## config.mk

```make
export PLATFORM = ihp-sg13g2
export DESIGN_NAME = sha1_chain_ctrl
export DESIGN_NICKNAME = d
export VERILOG_FILES = /design/src/rtl/sha1_chain_ctrl.sv
export SDC_FILE = /design/constraint.sdc
export NUM_CORES = 1
export LEC_CHECK = 0
export BUFFER_PORTS_ARGS = -buffer_cell sg13g2_buf_2
export CAP_MARGIN = 20
export CORE_AREA = 25 25 211 214
export DETAILED_ROUTE_END_ITERATION = 8
export DIE_AREA = 0 0 236 239
export SLEW_MARGIN = 20
export SYNTH_ARGS = -nofsm -noshare
export SYNTH_HDL_FRONTEND = slang
export SYNTH_SLANG_ARGS = --single-unit
```

## constraint.sdc

```tcl
create_clock -name clk_i -period 2.2 [get_ports clk_i]
set_input_delay 0.66 -clock clk_i [delete_from_list [all_inputs] [get_ports clk_i]]
set_output_delay 0.66 -clock clk_i [all_outputs]
set_load 0.05 [all_outputs]
```

## src/rtl/sha1_chain_ctrl.sv

```systemverilog
// SHA-1 chaining controller plus the combinational SHA-1 compression core it drives.
// The core is a pure function of (block, chaining value). The controller registers both
// inputs and gives the core COMB_LATENCY cycles, as a multicycle path, before capturing
// its result.

module sha1 (
    input  logic [511:0] blk_i,
    input  logic [159:0] chain_i,
    output logic [159:0] hash_o
);
    logic [31:0] w [16];
    logic [31:0] a, b, c, d, e, f, k, wt, tmp;

    // Fully unrolled 80-round compression; the message schedule uses a rolling 16-word window
    always_comb begin
        for (int i = 0; i < 16; i++) w[i] = '0;
        a   = chain_i[159:128];
        b   = chain_i[127:96];
        c   = chain_i[95:64];
        d   = chain_i[63:32];
        e   = chain_i[31:0];
        f   = '0;
        k   = '0;
        wt  = '0;
        tmp = '0;
        for (int t = 0; t < 80; t++) begin
            if (t < 16) begin
                wt = blk_i[511-32*t -: 32];
            end else begin
                wt = w[4'(t+13)] ^ w[4'(t+8)] ^ w[4'(t+2)] ^ w[4'(t)];
                wt = {wt[30:0], wt[31]};
            end
            w[4'(t)] = wt;
            if (t < 20) begin
                f = (b & c) | (~b & d);
                k = 32'h5A827999;
            end else if (t < 40) begin
                f = b ^ c ^ d;
                k = 32'h6ED9EBA1;
            end else if (t < 60) begin
                f = (b & c) | (d & (b | c));
                k = 32'h8F1BBCDC;
            end else begin
                f = b ^ c ^ d;
                k = 32'hCA62C1D6;
            end
            tmp = {a[26:0], a[31:27]} + f + e + k + wt;
            e   = d;
            d   = c;
            c   = {b[1:0], b[31:2]};
            b   = a;
            a   = tmp;
        end
        hash_o = {chain_i[159:128] + a, chain_i[127:96] + b, chain_i[95:64] + c,
                  chain_i[63:32] + d, chain_i[31:0] + e};
    end
endmodule

module sha1_chain_ctrl #(
    parameter int           COMB_LATENCY = 1,
    parameter logic [159:0] IV           = 160'h67452301_EFCDAB89_98BADCFE_10325476_C3D2E1F0,
    parameter int           CNT_W        = 16
) (
    input  logic             clk_i,
    input  logic             rst_ni,
    input  logic             blk_valid_i,
    output logic             blk_ready_o,
    input  logic [511:0]     blk_data_i,
    input  logic             blk_first_i,
    input  logic             blk_last_i,
    output logic             digest_valid_o,
    input  logic             digest_ready_i,
    output logic [159:0]     digest_o,
    output logic [CNT_W-1:0] msg_blocks_o,
    output logic             busy_o
);
    localparam int LAT_W = (COMB_LATENCY > 1) ? $clog2(COMB_LATENCY) : 1;

    typedef enum logic [1:0] {S_IDLE, S_COMPUTE, S_DONE} state_e;

    state_e             state_q, state_d;
    logic [159:0]       chain_q, chain_d;
    logic [511:0]       blk_q, blk_d;
    logic               last_q, last_d;
    logic [CNT_W-1:0]   cnt_q, cnt_d;
    logic [LAT_W-1:0]   lat_q, lat_d;
    logic [159:0]       digest_q, digest_d;
    logic [CNT_W-1:0]   mb_q, mb_d;
    logic               dv_q, dv_d;
    logic [159:0]       new_hash;

    sha1 u_core (
        .blk_i   (blk_q),
        .chain_i (chain_q),
        .hash_o  (new_hash)
    );

    // State and datapath registers
    always_ff @(posedge clk_i or negedge rst_ni) begin
        if (!rst_ni) begin
            state_q  <= S_IDLE;
            chain_q  <= IV;
            blk_q    <= '0;
            last_q   <= 1'b0;
            cnt_q    <= '0;
            lat_q    <= '0;
            digest_q <= IV;
            mb_q     <= '0;
            dv_q     <= 1'b0;
        end else begin
            state_q  <= state_d;
            chain_q  <= chain_d;
            blk_q    <= blk_d;
            last_q   <= last_d;
            cnt_q    <= cnt_d;
            lat_q    <= lat_d;
            digest_q <= digest_d;
            mb_q     <= mb_d;
            dv_q     <= dv_d;
        end
    end

    // Next-state: accept a block, wait out the core latency, then chain or publish
    always_comb begin
        state_d  = state_q;
        chain_d  = chain_q;
        blk_d    = blk_q;
        last_d   = last_q;
        cnt_d    = cnt_q;
        lat_d    = lat_q;
        digest_d = digest_q;
        mb_d     = mb_q;
        dv_d     = dv_q;
        case (state_q)
            S_IDLE: begin
                if (blk_valid_i) begin
                    blk_d  = blk_data_i;
                    last_d = blk_last_i;
                    lat_d  = LAT_W'(COMB_LATENCY - 1);
                    if (blk_first_i) begin
                        // A new message discards whatever partial chain was in flight
                        chain_d = IV;
                        cnt_d   = CNT_W'(1);
                    end else if (cnt_q != '1) begin
                        cnt_d = cnt_q + 1'b1;
                    end
                    state_d = S_COMPUTE;
                end
            end
            S_COMPUTE: begin
                if (lat_q != '0) begin
                    lat_d = lat_q - 1'b1;
                end else begin
                    chain_d = new_hash;
                    if (last_q) begin
                        digest_d = new_hash;
                        mb_d     = cnt_q;
                        dv_d     = 1'b1;
                        state_d  = S_DONE;
                    end else begin
                        state_d = S_IDLE;
                    end
                end
            end
            S_DONE: begin
                // Reload IV so a following block without blk_first still starts clean
                if (digest_ready_i) begin
                    dv_d    = 1'b0;
                    chain_d = IV;
                    cnt_d   = '0;
                    state_d = S_IDLE;
                end
            end
            default: state_d = S_IDLE;
        endcase
    end

    assign blk_ready_o    = (state_q == S_IDLE);
    assign busy_o         = (state_q != S_IDLE);
    assign digest_valid_o = dv_q;
    assign digest_o       = digest_q;
    assign msg_blocks_o   = mb_q;
endmodule

```

== Word-level counts from Yosys, hierarchy flattened ==
Cells that the tools add are included.
Cells by class
  add/sub/neg operators: 2
  eq/ne operators: 8
  mux-type cells: 17
  bitwise gates (word level): 1
  reduce and logical (&&, ||, !) cells: 11
Operator list (count)
  2-to-1 mux 16 bit: 4
  case mux 16 bit (2 select lines): 1
  adder 16 x 1 -> 16 bit (second input constant): 1
  != test 16 bit (second input constant): 1
  2-to-1 mux 2 bit: 4
  != test 2 bit (second input constant): 4
  AND reduction 4 bit: 2
  nonzero test 2 bit: 4
  case mux 2 bit (3 select lines): 1
  AND reduction 3 bit: 2
  2-to-1 mux 1 bit: 5
  case mux 1 bit (2 select lines): 2
  AND reduction 2 bit: 2
  != test 3 x 1 -> 1 bit (second input constant): 1
  == test 2 x 1 -> 1 bit (second input constant): 1
  == test 2 bit (second input constant): 1
  zero test 2 bit: 1
  inverter 1 bit: 1
  subtractor 1 bit (second input constant): 1
Word-level totals
  bits in registers: 37
  input bits: 518
  output and inout port bits: 179
  word-level logic and storage cells: 45

== Longest topological paths before layout ==
Gate-level depths: netlist (run 1).
  depth in word-level cells: 5
  gate-level depth with buffers: 6
  depth with buffers taken out: 5

== Hierarchy ==
A second synthesis (run 1) with hierarchy kept.
Unflattened totals
  cell total of the unflattened synthesis: 2544
  area total of the unflattened synthesis: 62557.5 µm²
By module, submodules not included
  sha1_chain_ctrl: times used 1, cells each 2383, area an instance 61389.0 µm², seq. area each 42522.3 µm²
  sha1: times used 1, cells each 161, area an instance 1168.5 µm², seq. area each 0.0 µm²

== Worst setup path before layout (run 1) ==
OpenSTA, ideal clock, no wires.
  path type: register to output
  start: reg state_q[0]
  end: out busy_o
  arrival time: 0.957 ns
  required time: 1.540 ns
  path slack: 0.583 ns
  stages on the path, launching flop included: 3
  path buffers: 0
  path through: dfrbpq_1 nor2_1 inv_1
Between the ends
  cells in the longest elaborated chain, start to end: 1
Ends and longest elaborated chain
  start: declaration: RTL line 81  | state_e state_q, state_d;
  start signal: assignment: RTL line 111  | state_q <= state_d;
  nonzero test 2 bit: RTL line 179  | assign busy_o = (state_q != S_IDLE);
  end: declaration: RTL line 75  | output logic busy_o
No other way between the ends.

== Worst setup path after layout (run 1) ==
  start: in blk_first_i
  end: reg cnt_q[5]
Between the ends
  cells in the longest elaborated chain, start to end: 3
  elaborated cells on any way between the ends: 5
  classes of those cells: eq/ne (1); mux (3); reduce/logical (1)
Ends and longest elaborated chain
  start: declaration: RTL line 69  | input logic blk_first_i,
  2-to-1 mux 16 bit: RTL line 140  | if (blk_first_i) begin
  2-to-1 mux 16 bit: RTL line 136  | if (blk_valid_i) begin
  case mux 16 bit (2 select lines): RTL line 134  | case (state_q)
  end signal: assignment: RTL line 115  | cnt_q <= cnt_d;
  end: declaration: RTL line 85  | logic [CNT_W-1:0] cnt_q, cnt_d;
Several ways; a longest one is shown, not always the timed one. The select of a mux whose other input is x is not followed.
A chain may end at the register's enable or synchronous reset.

==> results of run 1 <==
[worst max-delay path, cell delays in order]
cell,delay [ps]
buf_2,70
nor2_1,110
nand4_1,170
o21ai_1,200
buf_1,210
o21ai_1,100
o21ai_1,40
[layer usage]
layer	global-route usage, %	up-vias	wire (um)
Metal5	0	-	0
Metal3	5.631	23	6877
Metal1	-	894	-
Metal4	0	0	63
Metal2	4.166	767	3889
[logic make-up after synthesis]
family	count (synthesis)	synth area share, %
buffers and inverters	174	28.61
multiplexers	18	7.475
AND/OR/NAND/NOR	66	14.20
AO/OA/AOI/OAI	41	9.011
flip-flops	36	40.37
other	2	0.3322
[final cells by class]
cell class,instances,area share [%]
Clock buffer,9,4.379
Clock inverter,4,0.4491
Inverter,9,1.010
Multi-Input combinational cell,125,27.66
Sequential cell,36,36.38
Tie cell,160,23.95
Timing Repair Buffer,35,6.175
[state kept, by name, indices dropped and copies added (netlist names)]
name,count
cnt_q,16
digest_valid_o,1
last_q,1
msg_blocks_o,16
state_q,2
[power by group through the flow]
stage	combinational, mW	clock (mW)	sequential, mW
global route	0.870	0.517	1.16
CTS	0.795	0.490	1.14
finish	0.813	0.482	1.14
floorplan	0.604	0	1.23
detailed placement	0.792	0	1.15
global placement	0.787	0	1.15
[synthesized netlist by cell type]
cell        n  share of area (%)
nand2_1    10                1.7
nand3_1     7                1.5
nor2_2      1               0.25
and2_1      4               0.83
tiehi       1               0.17
nor4_1      2               0.50
nor4_2      1               0.50
a22oi_1     1               0.25
a21oi_2     1               0.33
dfrbpq_1   36                 40
inv_1       9                1.1
nand4_1     6                1.5
nor2b_1     4               0.83
nor2_1     16                2.7
or4_1       2               0.66
a21oi_1    10                2.1
nand3b_1    2               0.58
buf_1     163                 27
nand2b_1    5                1.0
a21o_1      4                1.2
o21ai_1    25                5.2
nor3_1      2               0.42
mux2_1     18                7.5
buf_2       2               0.42
and4_1      4                1.3
tielo       1               0.17
[cells in the final DEF (no fill, tap or decap), drive strengths merged]
cell type,count
tielo,80
tiehi,80
buf,44
dfrbpq,36
o21ai,25
mux2,18
nor2,17
inv,13
a21oi,11
nand2,10
nand3,7
nand4,6
nand2b,5
nor2b,4
and4,4
a21o,4
and2,4
nor4,3
nand3b,2
or4,2
nor3,2
a22oi,1
[path summary, 6_finish.rpt]
kind	startpoint	to	slack [ps]	cells past startpoint
max	blk_first_i	cnt_q[5]$_DFFE_PN0P_	670	7
min in group asynchronous	rst_ni	cnt_q[14]$_DFFE_PN0P_	710	1
max reg2reg	cnt_q[4]$_DFFE_PN0P_	cnt_q[5]$_DFFE_PN0P_	680	6
max in group asynchronous	rst_ni	msg_blocks_o[11]$_DFFE_PN0P_	1020	3
min	digest_valid_o$_DFFE_PN0P_	digest_valid_o$_DFFE_PN0P_	300	2
min reg2reg	digest_valid_o$_DFFE_PN0P_	digest_valid_o$_DFFE_PN0P_	300	2
==> flow_summary.ini, run 1 <==
[sta]
report.final.slew_viol_count = 0
finalHoldViolCount = 0
setup-violations-final = 0
worst_clock_skew_ps = 1.032
whs_ps = 302.8
fin_crit_ps = 1529
worst_slew_pin_slew_ps = 319.8
setup_tns_ps = 0
setup_ws_ps = 671.3
rsz0062_at_grt = no
clock.fmax_mhz = 654.1
maxSlewHeadroom_pct = 87.25
drv_fanout = 0
finalCritPeriodShare_pct = 69.49

[die]
tapCellCount = 0
die_w_um = 236
start_util_pct = 12.73
die_y_um = 239
dieArea_um2 = 56400
io-pin-count = 697
core_area_um2 = 34320
placementRows = 49

[cts]
cts.htree.levels = 3
clock_path_buffers = 2
post_cts_resized = 0
postCtsHoldBufs = 0
cts_root_buf = buf_8
cts_buffers = 9
cts_tree = built
clkTransAtPathRegs_ps = 30
clock-sinks = 36
clk-insertion-delay-late_ps = 170
cts_setup_buffers = 0

[yosys]
ys_seq_area_share_pct = 40.37
synth_area_um2 = 4369
syn_avg_cell_area_um2 = 12.96
ys_ff_latch = 36
synthCells = 337
yosys_warnings = 1
yosysUniqueCellTypes = 26

[layout]
layout.nets = 894
syn_to_final_growth_pct = 10.96
fillers = 2532
utilization_pct = 14.13
seq_area_um2 = 1764
multi_input_comb_area_um2 = 1341
layout-drive-gt1-share_pct = 9.788
fin_cells = 378
design_area_um2 = 4848
antenna_cells = 0

[power_and_ir_drop]
clkPwrFrac_pct = 19.8
seq_power_share_pct = 46.9
peakVddDrop_mv = 4.159
p_comb_share_pct = 33.4
p_sw_uw = 872.6
power_density_nw_per_um2 = 502.8
p_leak_nw = 1846
intPower_mw = 1.563
switching_share_pct = 35.80
total_power_mw = 2.438

[place]
placed_cells = 365
place_congestion = 0.5971
hpwlAfterDp_um = 9383
placed_area_um2 = 4614
dp_slack_ps = 506.6
portBuffers = 24

[flow_run]
drv_cap = 0

[grt]
grt_max_degree = 9
antenna_found_initial = 0
grt_pass1_wl_um = 15030
grt_pass1_vias = 1943
gr-total-overflow = 0
track_usage_pct = 2.499

[critical_path]
critPathRequiredTime_ps = 2240
path_class = input pin to flop
cp.arrival_ps = 1570
crit_path_start_kind = input pin
cp_max_fo = 6
endpoint_kind = flop

[detailed_routing]
ant_nets = 0
viasPerCell = 4.455
drcViolationCount = 0
wire_per_inst_um = 28.65
first_pass_iters = 4
routed_wl_um = 10830
via_count = 1684
drt_iter0_markers = 69

[worst_hold_path]
hold_path_class = flop to flop

[status]
status = complete, no violations
No activity file was read; power rests on OpenSTA's default activity.
==> run 2: changes to the inputs <==
--- a/config.mk
+++ b/config.mk
@@ -7,9 +7,9 @@
 export LEC_CHECK = 0
 export BUFFER_PORTS_ARGS = -buffer_cell sg13g2_buf_2
 export CAP_MARGIN = 20
-export CORE_AREA = 25 25 211 214
+export CORE_AREA = 25 25 213 216
 export DETAILED_ROUTE_END_ITERATION = 8
-export DIE_AREA = 0 0 236 239
+export DIE_AREA = 0 0 238 241
 export SLEW_MARGIN = 20
 export SYNTH_ARGS = -nofsm -noshare
 export SYNTH_HDL_FRONTEND = slang
==> constraint.sdc (replaced) <==
create_clock -name clk_i -period 1.5 [get_ports clk_i]
set_input_delay 0.45 -clock clk_i [delete_from_list [all_inputs] [get_ports clk_i]]
set_output_delay 0.45 -clock clk_i [all_outputs]
set_load 0.05 [all_outputs]
==> run 2 against run 1 <==
Non-clock buffer count is 11 higher. Largest power group unchanged. Worst hold slack better by 9.2 ps. Critical endpoint is now cnt_q[11]$_DFFE_PN0P_. Critical path depth is 1 lower. Via count is 0.30% higher.
==> flow_summary.ini, run 2 (synthesis results as in run 1) <==
[sta]
drv_fanout = 0
maxSlewHeadroom_pct = 87.64
worst_slew_pin_slew_ps = 309.8
finalHoldViolCount = 0
rsz0062_at_grt = no
finalCritPeriodShare_pct = 86.03
report.final.slew_viol_count = 0
setup_tns_ps = 0
worst_clock_skew_ps = 2.682
fin_crit_ps = 1290
clock.fmax_mhz = 775.0
setup-violations-final = 0

[cts]
cts_tree = built
cts_setup_buffers = 0
clkTransAtPathRegs_ps = 30
post_cts_resized = 0
cts_buffers = 9
cts.htree.levels = 3
postCtsHoldBufs = 0
cts_root_buf = buf_8
clk-insertion-delay-late_ps = 170
clock-sinks = 36
clock_path_buffers = 2

[critical_path]
cp.arrival_ps = 1330
critPathRequiredTime_ps = 1540
crit_buf_inv = 1
endpoint_kind = flop
cp_slowest_cell = or4_1
crit_path_start_kind = flop
path_class = flop to flop
critical-path-max-stage-delay_ps = 270
cp_common_cell = o21ai_1
crit_family = simple AND/OR/NAND/NOR gates
cp_max_fo = 8
path_cells = nand4_1, or4_1, o21ai_1, buf_1, o21ai_1, o21ai_1

[power_and_ir_drop]
total_power_mw = 3.581
peakVddDrop_mv = 10.54
power_density_nw_per_um2 = 726.9
p_leak_nw = 1913

[layout]
seq_area_um2 = 1764
layout_common_cells = 80 x tielo, 80 x tiehi, 36 x dfrbpq_1
multi_input_comb_area_um2 = 1341
fin_cells = 389
antenna_cells = 0
fillers = 2599
design_area_um2 = 4926
layout-drive-gt1-share_pct = 9.254
syn_to_final_growth_pct = 12.75
layout.nets = 905

[detailed_routing]
drt-metal2-wl_um = 4160
viasPerCell = 4.342
ant_nets = 0
metal3_length_um = 6875
wire_per_inst_um = 28.46
first_pass_iters = 4
drt_iter0_markers = 80
routed_wl_um = 11070
via_count = 1689
route.metal4.wl_um = 35
drcViolationCount = 0

[die]
core_area_um2 = 35380
dieArea_um2 = 57360
io-pin-count = 697
placementRows = 50
die_y_um = 241
start_util_pct = 12.35
die_w_um = 238
tapCellCount = 0

[grt]
antenna_found_initial = 0
grt_max_degree = 9
gr-total-overflow = 0
track_usage_pct = 2.523
grt_pass1_vias = 1954
grt_pass1_wl_um = 15520

[flow_run]
drv_cap = 0

[place]
place_congestion = 0.5977
placed_cells = 376
hpwlAfterDp_um = 9722
placed_area_um2 = 4692
portBuffers = 24

[worst_hold_path]
hold_path_class = flop to flop

[status]
status = complete, no violations
## run 2: cell types whose count changed in the layout (fill, tap and decap cells not counted), sizes merged
cell / delta
buf: +11
## run 2: cell type report
| cell class | count | share of cell area, % |
|---|---|---|
| Clock buffer | 9 | 4.309 |
| Clock inverter | 4 | 0.4420 |
| Inverter | 9 | 0.9945 |
| Multi-Input combinational cell | 125 | 27.22 |
| Sequential cell | 36 | 35.80 |
| Tie cell | 160 | 23.57 |
| Timing Repair Buffer | 46 | 7.661 |
## run 2: through the flow
stage,util (%),setup WS [ps],hold WS (ps)
after floorplan,-,93.48,295.2
after global placement,13.26,54.82,300.4
after detailed placement,13.26,47.60,308.5
after CTS,13.92,204.5,314.9
after global routing,13.92,93.80,328.8
final,13.92,209.6,312.0
## run 2: power breakdown
group          internal (mW)  switching (mW)  total, mW
clock network          0.447           0.253      0.702
logic                  0.294           0.903       1.20
registers               1.56           0.120       1.68
total                   2.30            1.28       3.58
## run 2: worst reg2reg max path, delay by kind of cell, from the launching register on
| kind | cells | stage delay, ps |
|---|---|---|
| buffers and inverters | 1 | 200 |
| and+or+nand+nor | 2 | 480 |
| DFF | 1 | 240 |
| AOI/OAI and AO/OA | 3 | 250 |
## run 2: worst paths after layout
kind | cells after the start | startpoint | slack [ps] | endpoint
worst max-delay path | 6 | cnt_q[2]$_DFFE_PN0P_ | 210 | cnt_q[11]$_DFFE_PN0P_
worst min-delay path | 1 | msg_blocks_o[11]$_DFFE_PN0P_ | 310 | msg_blocks_o[11]$_DFFE_PN0P_
worst max register to register | 6 | cnt_q[2]$_DFFE_PN0P_ | 210 | cnt_q[11]$_DFFE_PN0P_
worst min register to register | 1 | msg_blocks_o[11]$_DFFE_PN0P_ | 310 | msg_blocks_o[11]$_DFFE_PN0P_
max in group asynchronous | 2 | rst_ni | 690 | cnt_q[5]$_DFFE_PN0P_
min in group asynchronous | 1 | rst_ni | 510 | cnt_q[14]$_DFFE_PN0P_
## run 2: layer usage
layer   GRT usage, %  up-vias  part of all wire [%]
Metal2         4.393      759                    38
Metal3         5.519       10                    62
Metal1             -      920                     -
Metal4             0        0                  0.32
Metal5             0        -                     0
==> run 3: changes to the inputs <==
==> constraint.sdc (replaced) <==
create_clock -name clk_i -period 1.4 [get_ports clk_i]
set_input_delay 0.42 -clock clk_i [delete_from_list [all_inputs] [get_ports clk_i]]
set_output_delay 0.42 -clock clk_i [all_outputs]
set_load 0.05 [all_outputs]
==> run 3 against run 2 <==
Clock-buffer cell count stayed put. Power up 7.7%. Register-to-register slack got worse by 70 ps. Critical path type unchanged. Clock power is 8.5% higher. Fmax rose by 2.7%. Worst hold slack worse by 8.0 ps. Wire length rose by 0.48%. Clock skew up 1.2 ps. Final area fell by 0.11%. Die area unchanged. Setup slack worse by 67 ps. Critical path depth fell by 1.
==> flow_summary.ini, run 3 (synthesis results as in run 1) <==
[die]
die_w_um = 238
placementRows = 50
dieArea_um2 = 57360
tapCellCount = 0
core_area_um2 = 35380
start_util_pct = 12.35
die_y_um = 241
io-pin-count = 697

[sta]
fin_crit_ps = 1257
drv_fanout = 0
clock.fmax_mhz = 795.5
worst_clock_skew_ps = 3.870
finalCritPeriodShare_pct = 89.79
worst_slew_pin_slew_ps = 271.8
report.final.slew_viol_count = 0
finalHoldViolCount = 0
setup_tns_ps = 0
setup-violations-final = 0
maxSlewHeadroom_pct = 89.16
setup_ws_ps = 143.0
rsz0062_at_grt = no

[place]
place_congestion = 0.5963
dp_slack_ps = 61.54
portBuffers = 24
placed_area_um2 = 4687
hpwlAfterDp_um = 9700

[cts]
cts_buffers = 9
cts.htree.levels = 3
clkTransAtPathRegs_ps = 30
clock_path_buffers = 2
cts_root_buf = buf_8
clock-sinks = 36
post_cts_resized = 0
clk-insertion-delay-late_ps = 170
cts_tree = built

[power_and_ir_drop]
p_leak_nw = 1915
power_density_nw_per_um2 = 783.8
peakVddDrop_mv = 6.880

[critical_path]
crit_path_start_kind = flop
critPathRequiredTime_ps = 1450
endpoint_kind = flop
cp.arrival_ps = 1310
cp_max_fo = 6
path_class = flop to flop
r2r_cells = 5

[worst_hold_path]
hold_path_class = flop to flop
min_path_cells = 2

[layout]
syn_to_final_growth_pct = 12.62
layout-drive-gt1-share_pct = 9.819
layout_common_cells = 80 x tielo, 80 x tiehi, 36 x dfrbpq_1
antenna_cells = 0
fillers = 2597
design_area_um2 = 4921
layout.nets = 903

[flow_run]
drv_cap = 0

[detailed_routing]
viasPerCell = 4.390
drcViolationCount = 0
first_pass_iters = 4
metal3_length_um = 6909
drt-metal2-wl_um = 4171
drt_iter0_markers = 64
routed_wl_um = 11120
wire_per_inst_um = 28.74
ant_nets = 0
route.metal4.wl_um = 42
via_count = 1699

[grt]
grt_pass1_vias = 2005
grt_max_degree = 9
gr-total-overflow = 0
grt_pass1_wl_um = 15650
antenna_found_initial = 0
track_usage_pct = 2.526

[status]
status = complete, no violations
run 3: worst max-delay path, stage by stage, from the launching register on:
cell      delay [ps]
dfrbpq_1         240
nand4_1          190
nor4_2           300
a21oi_1          210
o21ai_1           90
mux2_1           120
run 3: area by class of cell:
type | instances | area [um^2] | share of cell area, %
sequential | 36 | 1764 | 35.84
multi-input combinational | 125 | 1341 | 27.25
tie | 160 | 1161 | 23.60
timing repair buffer | 44 | 372.0 | 7.559
clock buffer | 9 | 212.3 | 4.314
inverter | 9 | 48.99 | 0.9956
clock inverter | 4 | 21.77 | 0.4425
run 3: report_power, final:
group | internal (mW) | switching (mW)
combinational | 0.323 | 0.986
sequential | 1.67 | 0.113
clock | 0.480 | 0.281
total | 2.47 | 1.38
run 3: per-layer routing:
| metal | share of wire, % | vias to the layer above | GRT usage (%) |
|---|---|---|---|
| Metal3 | 62 | 12 | 5.501 |
| Metal1 | - | 914 | - |
| Metal5 | 0 | - | 0 |
| Metal2 | 37 | 773 | 4.431 |
| Metal4 | 0.38 | 0 | 0 |
run 3: stage by stage:
step	instances	total power [mW]	util, %	hold slack [ps]
finish	387	3.857	13.91	304.0
global placement	374	3.067	13.25	298.6
global route	387	4.024	13.91	325.8
detailed placement	374	3.075	13.25	304.7
floorplan	495	2.884	-	295.2
CTS	387	3.845	13.91	307.6
run 3: final timing paths:
path	end	from	slack, ps
setup / recovery	cnt_q[4]$_DFFE_PN0P_	cnt_q[10]$_DFFE_PN0P_	140
hold / removal	digest_valid_o$_DFFE_PN0P_	digest_valid_o$_DFFE_PN0P_	300
setup reg to reg	cnt_q[4]$_DFFE_PN0P_	cnt_q[10]$_DFFE_PN0P_	140
hold reg to reg	digest_valid_o$_DFFE_PN0P_	digest_valid_o$_DFFE_PN0P_	300
max in group asynchronous	msg_blocks_o[3]$_DFFE_PN0P_	rst_ni	620
min in group asynchronous	msg_blocks_o[6]$_DFFE_PN0P_	rst_ni	490
run 3: timing repair:
| action | CTS | global route |
|---|---|---|
| endpoints found under the setup margin | 0 | 2 |
| hold buffers | 0 | 0 |
| setup buffers | 0 | 0 |
